===== src/rtl/uart_tx_path.sv =====
// rtl/uart_tx_path.sv - UART transmit path: TX FIFO, oversample baud tick and frame serialiser
module uart_tx_path #(
  parameter int DATA_BITS  = 8,
  parameter int PAR_TYP    = 0,
  parameter int SB_TICK    = 16,
  parameter int FIFO_DEPTH = 16,
  parameter int BAUD_DIV   = 54
) (
  input  logic                        PCLK,
  input  logic                        PRESETn,
  input  logic                        tx_fifo_wr_en,
  input  logic [DATA_BITS-1:0]        tx_fifo_din,
  output logic                        tx_fifo_full,
  output logic                        tx_fifo_empty,
  output logic [$clog2(FIFO_DEPTH):0] tx_fifo_count,
  output logic                        tx_busy,
  output logic                        tx
);

  localparam int PTR_W    = $clog2(FIFO_DEPTH);
  localparam int CNT_W    = PTR_W + 1;
  localparam int BAUD_W   = (BAUD_DIV > 1) ? $clog2(BAUD_DIV) : 1;
  localparam int TICK_MAX = (SB_TICK > 16) ? SB_TICK : 16;
  localparam int TICK_W   = $clog2(TICK_MAX + 1);
  localparam int BIT_W    = (DATA_BITS > 1) ? $clog2(DATA_BITS) : 1;
  // Any PAR_TYP other than 0 (even) or 1 (odd) means no parity bit.
  localparam bit HAS_PAR  = (PAR_TYP == 0) || (PAR_TYP == 1);
  localparam bit ODD_PAR  = (PAR_TYP == 1);

  localparam logic [BAUD_W-1:0] BAUD_LAST = BAUD_W'(BAUD_DIV - 1);
  localparam logic [TICK_W-1:0] BIT_LAST  = TICK_W'(15);
  localparam logic [TICK_W-1:0] STOP_LAST = TICK_W'(SB_TICK - 1);
  localparam logic [BIT_W-1:0]  DATA_LAST = BIT_W'(DATA_BITS - 1);
  localparam logic [CNT_W-1:0]  CNT_FULL  = CNT_W'(FIFO_DEPTH);

  typedef enum logic [2:0] {
    S_IDLE,
    S_START,
    S_DATA,
    S_PARITY,
    S_STOP
  } state_t;

  state_t state;
  state_t state_next;

  logic [DATA_BITS-1:0] mem [FIFO_DEPTH];
  logic [PTR_W-1:0]     wr_ptr;
  logic [PTR_W-1:0]     rd_ptr;
  logic [CNT_W-1:0]     count_next;
  logic                 push;
  logic                 pop;

  logic [BAUD_W-1:0]    baud_cnt;
  logic                 tick;
  logic [TICK_W-1:0]    tick_cnt;
  logic                 tick_clr;
  logic [BIT_W-1:0]     bit_cnt;
  logic                 bit_adv;

  logic [DATA_BITS-1:0] shift_reg;
  logic [DATA_BITS-1:0] shift_next;
  logic [DATA_BITS-1:0] data_reg;
  logic                 parity_bit;
  logic                 tx_next;

  // A push is judged against the registered full flag, so a push that
  // coincides with a pop from a full FIFO is still dropped.
  assign push = tx_fifo_wr_en && !tx_fifo_full;

  // Occupancy after this cycle's push/pop; flags are registered from it.
  always_comb begin
    count_next = tx_fifo_count;
    unique case ({push, pop})
      2'b10:   count_next = tx_fifo_count + CNT_W'(1);
      2'b01:   count_next = tx_fifo_count - CNT_W'(1);
      default: count_next = tx_fifo_count;
    endcase
  end

  // FIFO storage; contents need no reset since the pointers define validity.
  always_ff @(posedge PCLK) begin
    if (push) begin
      mem[wr_ptr] <= tx_fifo_din;
    end
  end

  // FIFO pointers, occupancy and status flags.
  always_ff @(posedge PCLK or negedge PRESETn) begin
    if (!PRESETn) begin
      wr_ptr        <= '0;
      rd_ptr        <= '0;
      tx_fifo_count <= '0;
      tx_fifo_empty <= 1'b1;
      tx_fifo_full  <= 1'b0;
    end else begin
      if (push) begin
        wr_ptr <= wr_ptr + PTR_W'(1);
      end
      if (pop) begin
        rd_ptr <= rd_ptr + PTR_W'(1);
      end
      tx_fifo_count <= count_next;
      tx_fifo_empty <= (count_next == '0);
      tx_fifo_full  <= (count_next == CNT_FULL);
    end
  end

  // Oversample tick fires on the last PCLK of each BAUD_DIV period, only while a frame is active.
  assign tick = (state != S_IDLE) && (baud_cnt == BAUD_LAST);

  // Baud divider, parked at zero in IDLE so every frame starts phase-aligned.
  always_ff @(posedge PCLK or negedge PRESETn) begin
    if (!PRESETn) begin
      baud_cnt <= '0;
    end else if (state == S_IDLE || tick) begin
      baud_cnt <= '0;
    end else begin
      baud_cnt <= baud_cnt + BAUD_W'(1);
    end
  end

  // Tick counter within the current bit, restarted whenever a bit ends.
  always_ff @(posedge PCLK or negedge PRESETn) begin
    if (!PRESETn) begin
      tick_cnt <= '0;
    end else if (state == S_IDLE || tick_clr) begin
      tick_cnt <= '0;
    end else if (tick) begin
      tick_cnt <= tick_cnt + TICK_W'(1);
    end
  end

  // Serialiser state register.
  always_ff @(posedge PCLK or negedge PRESETn) begin
    if (!PRESETn) begin
      state <= S_IDLE;
    end else begin
      state <= state_next;
    end
  end

  // Next-state logic: a bit ends on the 16th tick, the stop bit after SB_TICK ticks.
  always_comb begin
    state_next = state;
    pop        = 1'b0;
    tick_clr   = 1'b0;
    bit_adv    = 1'b0;
    unique case (state)
      S_IDLE: begin
        if (!tx_fifo_empty) begin
          state_next = S_START;
          pop        = 1'b1;
        end
      end
      S_START: begin
        if (tick && tick_cnt == BIT_LAST) begin
          state_next = S_DATA;
          tick_clr   = 1'b1;
        end
      end
      S_DATA: begin
        if (tick && tick_cnt == BIT_LAST) begin
          tick_clr = 1'b1;
          bit_adv  = 1'b1;
          if (bit_cnt == DATA_LAST) begin
            state_next = HAS_PAR ? S_PARITY : S_STOP;
          end
        end
      end
      S_PARITY: begin
        if (tick && tick_cnt == BIT_LAST) begin
          state_next = S_STOP;
          tick_clr   = 1'b1;
        end
      end
      S_STOP: begin
        if (tick && tick_cnt == STOP_LAST) begin
          state_next = S_IDLE;
          tick_clr   = 1'b1;
        end
      end
      default: begin
        state_next = S_IDLE;
      end
    endcase
  end

  // Parity comes from the untouched copy of the popped byte, not the shifter.
  assign parity_bit = ODD_PAR ? ~^data_reg : ^data_reg;

  // Shifter update and the line level for the state being entered, so tx can be a flop.
  always_comb begin
    shift_next = shift_reg;
    if (pop) begin
      shift_next = mem[rd_ptr];
    end else if (bit_adv) begin
      shift_next = shift_reg >> 1;
    end
    tx_next = 1'b1;
    unique case (state_next)
      S_START:  tx_next = 1'b0;
      S_DATA:   tx_next = shift_next[0];
      S_PARITY: tx_next = parity_bit;
      default:  tx_next = 1'b1;
    endcase
  end

  // Frame datapath: shift register, byte copy, bit index and the registered line.
  always_ff @(posedge PCLK or negedge PRESETn) begin
    if (!PRESETn) begin
      shift_reg <= '0;
      data_reg  <= '0;
      bit_cnt   <= '0;
      tx        <= 1'b1;
    end else begin
      shift_reg <= shift_next;
      tx        <= tx_next;
      if (pop) begin
        data_reg <= mem[rd_ptr];
        bit_cnt  <= '0;
      end else if (bit_adv) begin
        bit_cnt <= bit_cnt + BIT_W'(1);
      end
    end
  end

  assign tx_busy = (state != S_IDLE);

endmodule


===== config.mk =====
export PLATFORM = ihp-sg13g2
export DESIGN_NAME = uart_tx_path
export DESIGN_NICKNAME = d
export VERILOG_FILES = /design/src/rtl/uart_tx_path.sv
export SDC_FILE = /design/constraint.sdc
export NUM_CORES = 1
export LEC_CHECK = 0
export ABC_AREA = 1
export BUFFER_PORTS_ARGS = -buffer_cell sg13g2_buf_2
export CAP_MARGIN = 20
export CORE_AREA = 18 18 177 180
export DETAILED_ROUTE_END_ITERATION = 6
export DIE_AREA = 0 0 195 198
export GPL_ROUTABILITY_DRIVEN = 0
export PLACE_DENSITY = 0.81
export SLEW_MARGIN = 20
export SYNTH_ARGS = -nofsm -noshare
export SYNTH_HDL_FRONTEND = slang
export SYNTH_SLANG_ARGS = --single-unit

===== constraint.sdc =====
create_clock -name PCLK -period 1.7 [get_ports PCLK]
set_input_delay 0.085 -clock PCLK [delete_from_list [all_inputs] [get_ports PCLK]]
set_output_delay 0.085 -clock PCLK [all_outputs]
set_load 0.005 [all_outputs]

==> results.sh, run 1 <==
export IMPL_fin_nets=1184
export IMPL_postCtsSetupBuffers=0
export IMPL_maxCapViolations=0
export IMPL_synth_most_common_cell="nand2_1"
export IMPL_grt_pass1_vias=6775
export IMPL_cellPowerDensity_nw_per_um2=788
export IMPL_ys_warn_count=1
export IMPL_route_detailed_drc=0
export IMPL_drv_fanout=1
export IMPL_grt_first_pass_wirelength_mm=43.7
export IMPL_layout_drive_gt1_share=0.0885
export IMPL_rr_worst_depth=6
export IMPL_endpoint="shift_reg[5]$_DFFE_PN0P_"
export IMPL_synth_area_leader_cell="dfrbpq_1"
export IMPL_synth_commonest_cells="190 x nand2_1, 177 x dfrbpq_1, 152 x o21ai_1"
export IMPL_wl_metal2_mm=14.3
export IMPL_metal4_length_mm=1.30
export IMPL_fin_area_um2=18200
export IMPL_p_seq_frac=0.575
export IMPL_clock_skew_ns=0.0185
export IMPL_antenna_cells=0
export IMPL_dp_hpwl_mm=20.4
export IMPL_r2r_end="shift_reg[5]$_DFFE_PN0P_"
export IMPL_final_setup_viol_count=0
export IMPL_cp_required_ns=1.95
export IMPL_drt_wl_total_mm=27.8
export IMPL_critPathLaunch="baud_cnt[0]$_DFF_PN0_"
export IMPL_synth_ff_type="dfrbpq_1"
export IMPL_cts_hold_buf=5
export IMPL_core_area_um2=25100
export IMPL_die_y_um=198
export IMPL_seq_area_um2=8670
export IMPL_first_iter_violations=440
export IMPL_grt_max_degree=17
export IMPL_fmax_ghz=0.702
export IMPL_fin_crit_sh=0.838
export IMPL_routedWlPerCell_um=23.4
export IMPL_synth_area_leaders="dfrbpq_1 57%, nand2_1 9.1%, o21ai_1 9.1%"
export IMPL_endpoint_kind="flop"
export IMPL_rsz0062_at_grt="no"
export IMPL_grt_antenna_before_repair=0
export IMPL_syn_avg_cell_area_um2=16.3
export IMPL_path_clk_slew_ns=0.03
export IMPL_post_route_min_period_ns=1.43
export IMPL_largest_reg_flops=128
export IMPL_n_fill_cell=1119
export IMPL_clock_root_buffer="buf_8"
export IMPL_cts_num_sinks=177
export IMPL_synth_seq_cells=177
export IMPL_reg2reg_slack_ns=0.27
export IMPL_firstDrtPassIters=4
export IMPL_violations="max-fanout violations"
export IMPL_drt_vias_per_instance=5.88
export IMPL_slew_violations=0
export IMPL_hold_viol_final=0
export IMPL_p_clk_frac=0.290
export IMPL_vias=6979
export IMPL_p_switching_w=0.00298
export IMPL_antenna_left=0
export IMPL_tightest_slew_ns=0.550
export IMPL_start_kind="flop"
export IMPL_dieArea_um2=38600
export IMPL_cts_repair_resize_count=0
export IMPL_ctsLongestPathBuffers=3
export IMPL_hp_class="input port to flop"
export IMPL_die_x_um=195
export IMPL_p_leak_nw=559
export IMPL_worstSetupPathType="flop to flop"
export IMPL_worst_ep_arrival_time_ns=1.68
export IMPL_layout_area_overhead_vs_synth_pct=19.9
export IMPL_swShare=0.209
export IMPL_combPwrFrac=0.135
export IMPL_grt_usage=0.0968
export IMPL_power_report_internal_total_w=0.0113
export IMPL_tritoncts="done"
export IMPL_ir_drop_uv=14000
export IMPL_setup_tns_ns=0
export IMPL_synth_area_um2=15100
export IMPL_ys_seq_area_frac=0.573
export IMPL_clock_latency_ns=0.38
export IMPL_htree_num_levels=5
export IMPL_synth_top_cell_area_share=0.573
export IMPL_io_pins=20
export IMPL_synthCells=930
export IMPL_port_buffers=19
export IMPL_worstPathMaxFanout=6
export IMPL_start_util=0.602
export IMPL_taps=0
export IMPL_multi_input_area_um2=5690
export IMPL_grt_overflow_total=0
export IMPL_post_dp_cell_area_um2=16500
export IMPL_rows=42
export IMPL_reg2reg_from="baud_cnt[0]$_DFF_PN0_"
export IMPL_slew_headroom=0.781
export IMPL_wl_metal3_mm=12.1
export IMPL_synth_cell_types=30
export IMPL_status="finished with violations"
export IMPL_cts_buffers=49
## stage by stage
| stage | util | setup WS (ns) | hold WS, ns | total power (W) | std cells |
|---|---|---|---|---|---|
| after floorplan | - | 0.511 | 0.182 | 0.00947 | 1057 |
| after global placement | 0.656 | 0.349 | 0.274 | 0.0100 | 1117 |
| after detailed placement | 0.656 | 0.300 | 0.279 | 0.0102 | 1117 |
| after CTS | 0.722 | 0.288 | 0.0169 | 0.0143 | 1186 |
| after global routing | 0.722 | 0.127 | 0.0263 | 0.0149 | 1186 |
| final | 0.722 | 0.275 | 0.0330 | 0.0143 | 1186 |
## kinds of logic (layout without fill, tap and decap cells)
kind of cell / count (synthesis) / in the layout / share of synthesized area
AOI/OAI and AO/OA: 205 / 205 / 0.128
xor gates and xnor gates: 17 / 17 / 0.0163
DFF: 177 / 177 / 0.573
and+or+nand+nor: 418 / 418 / 0.231
other: 1 / 128 / 0.000479
buffers and inverters: 112 / 241 / 0.0514
## power groups by stage
stage | clock network, W | logic (W) | registers [W]
after floorplan | 0 | 0.00145 | 0.00802
after global placement | 0 | 0.00180 | 0.00825
after detailed placement | 0 | 0.00189 | 0.00826
after CTS | 0.00419 | 0.00191 | 0.00823
after global routing | 0.00438 | 0.00217 | 0.00833
final | 0.00415 | 0.00193 | 0.00823
## how the worst min path moves through the flow
stage	to	depth (start not counted)	startpoint
floorplan	baud_cnt[0]$_DFF_PN0_	0	PRESETn
global placement	mem[13][3]$_DFFE_PP_	2	mem[13][3]$_DFFE_PP_
detailed placement	mem[1][3]$_DFFE_PP_	2	mem[1][3]$_DFFE_PP_
CTS	mem[1][6]$_DFFE_PP_	3	tx_fifo_din[6]
global route	mem[1][6]$_DFFE_PP_	3	tx_fifo_din[6]
finish	mem[1][6]$_DFFE_PP_	3	tx_fifo_din[6]
## layout make-up
cell class | instances | share of cell area
sequential | 177 | 0.478
multi-input combinational | 640 | 0.313
clock buffer | 49 | 0.0829
timing repair buffer | 121 | 0.0537
tie | 128 | 0.0512
inverter | 56 | 0.0169
clock inverter | 15 | 0.00450
## cell usage in the layout, fill, tap and decap left out, types with 5 or more instances in the layout
master,synthesis,routed
a21oi_1,26,26
tiehi,1,128
buf_1,32,94
a21o_1,8,8
nor2b_1,6,6
a22oi_1,13,13
dlygate4sd3_1,0,5
nor3_1,14,14
nand2_2,18,18
xnor2_1,16,16
o21ai_1,152,152
nand2_1,190,190
buf_16,0,16
a221oi_1,5,5
inv_1,55,70
nor2_1,29,29
nand3_1,87,87
nand2b_1,56,56
buf_8,0,33
nor2_2,7,7
dfrbpq_1,177,177
buf_2,20,20
## routing by layer
metal | GRT usage | share of wire | vias to the layer above
Metal2 | 0.250 | 0.52 | 3180
Metal4 | 0.000464 | 0.047 | 2
Metal5 | 0 | 0.00050 | -
Metal3 | 0.149 | 0.44 | 204
Metal1 | - | - | 3593
## critical path: stages, from the launching register on
cell and delay (ns):
dfrbpq_1 0.21, nand2_1 0.08, nor4_2 0.23, inv_1 0.07
nor4_1 0.44, a22oi_1 0.20, nand2_1 0.08
(Power assumes the default switching activity.)
==> run 2: changes to the inputs <==
==> constraint.sdc (replaced) <==
create_clock -name PCLK -period 1.35 [get_ports PCLK]
set_input_delay 0.0675 -clock PCLK [delete_from_list [all_inputs] [get_ports PCLK]]
set_output_delay 0.0675 -clock PCLK [all_outputs]
set_load 0.005 [all_outputs]
==> run 2 against run 1 <==
  * The flow still finishes with violations (max-fanout violations)
  * Sequential share of layout area fell by 0.82 points
  * Design area rose by 1.8%
  * Global-route usage rose by 0.34 points
  * Largest power group unchanged
  * Sequential power rose by 25%
  * Critical endpoint is now tx$_DFF_PN1_
  * Critical path depth rose by 3
  * Clock power rose by 26%
  * Via count rose by 1.4%
==> results.sh, run 2 (synthesis results as in run 1) <==
export IMPL_antenna_cells=0
export IMPL_die_x_um=195
export IMPL_path_clk_slew_ns=0.03
export IMPL_p_clk_frac=0.289
export IMPL_clock_skew_ns=0.00698
export IMPL_antenna_left=0
export IMPL_p_seq_frac=0.570
export IMPL_largest_reg_flops=128
export IMPL_hold_viol_final=0
export IMPL_taps=0
export IMPL_post_place_ws_ns=-0.00914
export IMPL_cts_num_sinks=177
export IMPL_dp_hpwl_mm=20.9
export IMPL_core_area_um2=25100
export IMPL_final_setup_viol_count=0
export IMPL_fmax_ghz=0.767
export IMPL_rows=42
export IMPL_layout_drive_gt1_share=0.125
export IMPL_hp_class="input port to flop"
export IMPL_clock_root_buffer="buf_8"
export IMPL_reg2reg_slack_ns=0.05
export IMPL_reg2reg_from="rd_ptr[0]$_DFFE_PN0P_"
export IMPL_grt_pass1_vias=7054
export IMPL_final_core_util=0.735
export IMPL_swShare=0.211
export IMPL_worstSetupPathType="flop to flop"
export IMPL_holdPathEnd="mem[5][6]$_DFFE_PP_"
export IMPL_grt_first_pass_wirelength_mm=45.5
export IMPL_start_util=0.602
export IMPL_io_pins=20
export IMPL_slew_headroom=0.892
export IMPL_start_kind="flop"
export IMPL_combPwrFrac=0.141
export IMPL_violations="max-fanout violations"
export IMPL_final_common_cell="nand2_1"
export IMPL_n_fill_cell=1108
export IMPL_min_path_cells=3
export IMPL_drv_fanout=1
export IMPL_grt_usage=0.100
export IMPL_cellPowerDensity_nw_per_um2=982
export IMPL_mostFrequentLayoutCells="187 x nand2_1, 173 x dfrbpq_1, 152 x o21ai_1, 128 x tiehi, 87 x nand3_1"
export IMPL_routedWlPerCell_um=23.9
export IMPL_layout_area_overhead_vs_synth_pct=22.1
export IMPL_rr_worst_depth=9
export IMPL_finalWorstSetupSlack_ns=0.0469
export IMPL_seq_area_um2=8680
export IMPL_fin_crit_sh=0.965
export IMPL_die_y_um=198
export IMPL_first_iter_violations=465
export IMPL_power_report_internal_total_w=0.0143
export IMPL_cts_buffers=49
export IMPL_grt_max_degree=17
export IMPL_cp_required_ns=1.60
export IMPL_p_switching_w=0.00384
export IMPL_htree_num_levels=5
export IMPL_ctsLongestPathBuffers=3
export IMPL_worst_ep_arrival_time_ns=1.56
export IMPL_rsz0062_at_grt="yes"
export IMPL_dieArea_um2=38600
export IMPL_post_route_min_period_ns=1.30
export IMPL_vias=7078
export IMPL_route_detailed_drc=0
export IMPL_status="finished with violations"
export IMPL_grt_overflow_total=0
export IMPL_clock_latency_ns=0.37
export IMPL_grt_antenna_before_repair=0
export IMPL_port_buffers=19
export IMPL_multi_input_area_um2=5710
export IMPL_tritoncts="done"
export IMPL_hold_path_startpoint="tx_fifo_din[6]"
export IMPL_fin_nets=1201
export IMPL_r2r_end="tx$_DFF_PN1_"
export IMPL_maxCapViolations=0
export IMPL_p_leak_nw=542
export IMPL_whs_ns=0.0266
export IMPL_endpoint_kind="flop"
export IMPL_firstDrtPassIters=4
export IMPL_ir_drop_uv=36900
export IMPL_slew_violations=0
export IMPL_tightest_slew_ns=0.271
export IMPL_worstPathMaxFanout=8
export IMPL_drt_wl_total_mm=28.8
export IMPL_drt_vias_per_instance=5.88
## run 2: what timing repair did
item | 4_1_cts | 5_1_grt
setup endpoints to repair | 4 | 40
hold buffers | 6 | 0
gates resized for setup | 3 | 24
hold endpoints to repair | 11 | 0
pin swaps | 1 | 8
setup buffers | 2 | 3
## run 2: critical path: stages, from the launching register on
cell and delay, ns:
dfrbpq_2 0.23, buf_1 0.22, nand2b_1 0.11, nand3_1 0.07
nand3_1 0.10, nand3_1 0.08, a21o_1 0.15, nor2b_2 0.13
nand2_1 0.06, nand2_1 0.04
## run 2: cell type report
cell class,count,share of cell area
tie cells,128,0.0503
repair buffers,138,0.0685
multi-input cells,640,0.309
flip-flops and latches,177,0.469
clock buffers,49,0.0814
clock inverters,15,0.00442
inverters,56,0.0169
## run 2: routing by layer
metal   GRT usage  part of all wire  wire, um  vias up
Metal1          -                 -         -     3630
Metal2      0.258              0.53     15300     3219
Metal3      0.154              0.42     12200      224
Metal4    0.00232             0.043      1250        5
Metal5          0           0.00031         9        -
## run 2: stage by stage
step / setup TNS, ns / cells / total power [W] / area (um2)
2_1_floorplan: 0 / 1057 / 0.0119 / 16100
3_3_place_gp: 0 / 1129 / 0.0127 / 16700
3_5_place_dp: -0.0137 / 1129 / 0.0128 / 16700
4_1_cts: -0.00902 / 1201 / 0.0181 / 18400
5_1_grt: -0.0621 / 1203 / 0.0188 / 18500
6_report: 0 / 1203 / 0.0181 / 18500
## run 2: how the worst max path moves through the flow
stage	from	endpoint	slack, ns	depth (start not counted)
after floorplan	state[1]$_DFF_PN0_	tx_fifo_full$_DFF_PN0_	0.16	11
after global placement	tx_fifo_full$_DFF_PN0_	mem[7][7]$_DFFE_PP_	0.04	7
after detailed placement	rd_ptr[0]$_DFFE_PN0P_	tx$_DFF_PN1_	-0.009	10
after CTS	rd_ptr[1]$_DFFE_PN0P_	tx$_DFF_PN1_	-0.009	10
after global routing	tick_cnt[0]$_DFFE_PN0P_	tx$_DFF_PN1_	-0.04	11
final	rd_ptr[0]$_DFFE_PN0P_	tx$_DFF_PN1_	0.05	9
## run 2: power by group through the flow
| stage | Combinational [W] | Clock (W) | Sequential, W |
|---|---|---|---|
| 6_report | 0.00256 | 0.00524 | 0.0103 |
| 5_1_grt | 0.00286 | 0.00550 | 0.0105 |
| 4_1_cts | 0.00251 | 0.00527 | 0.0103 |
| 3_5_place_dp | 0.00243 | 0 | 0.0104 |
| 3_3_place_gp | 0.00231 | 0 | 0.0103 |
| 2_1_floorplan | 0.00182 | 0 | 0.0101 |
==> run 3: changes to the inputs <==
--- a/config.mk
+++ b/config.mk
@@ -5,7 +5,7 @@
 export SDC_FILE = /design/constraint.sdc
 export NUM_CORES = 1
 export LEC_CHECK = 0
-export ABC_AREA = 1
+export ABC_AREA = 0
 export BUFFER_PORTS_ARGS = -buffer_cell sg13g2_buf_2
 export CAP_MARGIN = 20
 export CORE_AREA = 18 18 177 180
@@ -13,6 +13,7 @@
 export DIE_AREA = 0 0 195 198
 export GPL_ROUTABILITY_DRIVEN = 0
 export PLACE_DENSITY = 0.81
+export REMOVE_ABC_BUFFERS = 1
 export SLEW_MARGIN = 20
 export SYNTH_ARGS = -nofsm -noshare
 export SYNTH_HDL_FRONTEND = slang
==> run 3 against run 2 <==
  * Sequential share of layout area up 0.74 points
  * Synthesized area up 0.13%
  * Combinational power up 3%
  * Design area down 1.6%
  * Via count down 24%
  * Largest cell class unchanged
  * Synthesized cell count down 31%
  * Clock power about the same
  * Highest routed layer is now Metal4
  * Largest power group unchanged
  * The run still ends with max-fanout violations unresolved
  * Routed wire length down 13%
  * First-iteration DRC count down 45%
==> results.sh, run 3 <==
export IMPL_final_core_util=0.724
export IMPL_cellPowerDensity_nw_per_um2=1010
export IMPL_die_x_um=195
export IMPL_p_leak_nw=574
export IMPL_ys_warn_count=1
export IMPL_violations="max-fanout violations"
export IMPL_path_clk_slew_ns=0.03
export IMPL_drt_vias_per_instance=6.07
export IMPL_post_route_min_period_ns=1.27
export IMPL_synth_area_um2=15200
export IMPL_fmax_ghz=0.790
export IMPL_cp_required_ns=1.60
export IMPL_ctsLongestPathBuffers=3
export IMPL_rows=42
export IMPL_die_y_um=198
export IMPL_first_iter_violations=258
export IMPL_firstDrtPassIters=6
export IMPL_clock_skew_ns=0.00466
export IMPL_tritoncts="done"
export IMPL_synth_top_cell_area_share=0.572
export IMPL_worst_ep_arrival_time_ns=1.52
export IMPL_slew_headroom=0.906
export IMPL_antenna_cells=0
export IMPL_clock_root_buffer="buf_8"
export IMPL_layout_drive_gt1_share=0.134
export IMPL_worstSetupPathType="flop to flop"
export IMPL_drv_fanout=1
export IMPL_synth_seq_cells=177
export IMPL_antenna_left=0
export IMPL_grt_first_pass_wirelength_mm=39.8
export IMPL_placed_cells=807
export IMPL_cp_slowest_stage_delay_ns=0.19
export IMPL_htree_num_levels=5
export IMPL_final_setup_viol_count=0
export IMPL_tightest_slew_ns=0.237
export IMPL_grt_usage=0.0887
export IMPL_crit_slowest_cell="dfrbpq_1"
export IMPL_slew_violations=0
export IMPL_status="finished with violations"
export IMPL_port_buffers=19
export IMPL_ir_drop_uv=10400
export IMPL_worstPathMaxFanout=6
export IMPL_io_pins=20
export IMPL_synth_cell_types=35
export IMPL_hp_class="input port to async pin"
export IMPL_dp_hpwl_mm=17.9
export IMPL_taps=0
export IMPL_cts_buffers=49
export IMPL_mostFrequentLayoutCells="173 x dfrbpq_1, 141 x mux2_1, 128 x tiehi, 55 x buf_1, 40 x buf_2"
export IMPL_final_common_cell="dfrbpq_1"
export IMPL_syn_avg_cell_area_um2=23.5
export IMPL_finalNonFillerCells=886
export IMPL_whs_ns=0.0622
export IMPL_critPathMostFrequentCell="o21ai_1"
export IMPL_route_detailed_drc=0
export IMPL_layout_area_overhead_vs_synth_pct=20.0
export IMPL_synth_area_leader_cell="dfrbpq_1"
export IMPL_grt_antenna_before_repair=0
export IMPL_maxCapViolations=0
export IMPL_setup_tns_ns=0
export IMPL_largest_reg_flops=128
export IMPL_fin_crit_sh=0.938
export IMPL_synthCells=644
export IMPL_ys_seq_area_frac=0.572
export IMPL_synth_area_leaders="dfrbpq_1 57%, mux2_1 17%, mux4_1 7.5%"
export IMPL_core_area_um2=25100
export IMPL_cts_num_sinks=177
export IMPL_grt_max_degree=17
export IMPL_fin_nets=884
export IMPL_vias=5375
export IMPL_hold_viol_final=0
export IMPL_drt_wl_total_mm=25.1
export IMPL_start_util=0.603
export IMPL_routedWlPerCell_um=28.3
export IMPL_dieArea_um2=38600
export IMPL_reg2reg_slack_ns=0.08
export IMPL_cp_cell_sequence="nor2b_2 -> nand4_1 -> buf_2 -> buf_1 -> o21ai_1 -> a21o_1 -> or3_1 -> o21ai_1"
export IMPL_synth_most_common_cell="dfrbpq_1"
export IMPL_grt_pass1_vias=5710
export IMPL_grt_overflow_total=0
export IMPL_endpoint_kind="flop"
export IMPL_start_kind="flop"
export IMPL_clock_latency_ns=0.37
export IMPL_synth_ff_type="dfrbpq_1"
export IMPL_synth_commonest_cells="177 x dfrbpq_1, 141 x mux2_1, 35 x nor2_1"
## run 3: cell families after synthesis
family                    share of synthesized area
DFF                                           0.572
muxes                                         0.245
and+or+nand+nor                              0.0773
buffers and inverters                        0.0462
AOI/OAI and AO/OA                            0.0300
xor gates and xnor gates                     0.0287
other                                      0.000479
## run 3: timing repair
action / in CTS / in global routing
setup buffers: 2 / 8
setup endpoints to repair: 8 / 87
resized for setup: 1 / 13
pin swaps: 1 / 9
hold endpoints to repair: 9 / 0
hold buffers: 6 / 0
## run 3: where the power goes
group / internal, W / total, W / switching, W
logic: 0.00173 / 0.00264 / 0.000912
clock network: 0.00355 / 0.00525 / 0.00170
registers: 0.00974 / 0.0105 / 0.000794
total: 0.0150 / 0.0184 / 0.00341
## run 3: cell type report
| class | count | area (um2) |
|---|---|---|
| fillers | 1016 | 6950 |
| tie cells | 128 | 929 |
| clock buffers | 49 | 1500 |
| clock inverters | 15 | 81.6 |
| repair buffers | 114 | 1090 |
| flip-flops and latches | 177 | 8680 |
| multi-input cells | 384 | 5820 |
| inverters | 19 | 103 |
## run 3: worst paths after layout
path,start,end,cells after the start
min,PRESETn,tx_fifo_count[3]$_DFF_PN0_,2
max reg2reg,baud_cnt[5]$_DFF_PN0_,tick_cnt[0]$_DFFE_PN0P_,8
max in group asynchronous,PRESETn,bit_cnt[0]$_DFFE_PN0P_,2
min in group PCLK,tx_fifo_din[3],mem[3][3]$_DFFE_PP_,3
min reg2reg,tick_cnt[3]$_DFFE_PN0P_,tick_cnt[3]$_DFFE_PN0P_,2
max,baud_cnt[5]$_DFF_PN0_,tick_cnt[0]$_DFFE_PN0P_,8
## run 3: worst max-delay path, delay by kind of cell, from the launching register on
| family | cells | cell delay (ns) |
|---|---|---|
| AND/OR/NAND/NOR | 3 | 0.38 |
| AO/OA/AOI/OAI | 3 | 0.32 |
| buffers and inverters | 2 | 0.25 |
| flip-flops | 1 | 0.19 |
## run 3: routing by layer
| layer | track usage | vias up | routed length (um) |
|---|---|---|---|
| Metal3 | 0.132 | 119 | 10500 |
| Metal2 | 0.236 | 2485 | 13900 |
| Metal1 | - | 2771 | - |
| Metal4 | 0 | 0 | 699 |
| Metal5 | 0 | - | 0 |
## run 3: through the flow
stage | cell area (um2) | total power [W] | worst slack [ns]
floorplan | 15500 | 0.0123 | -0.502
global placement | 16400 | 0.0130 | 0.0498
detailed placement | 16400 | 0.0131 | 0.0167
CTS | 18100 | 0.0185 | 0.00156
global route | 18200 | 0.0191 | -0.0214
finish | 18200 | 0.0184 | 0.0841
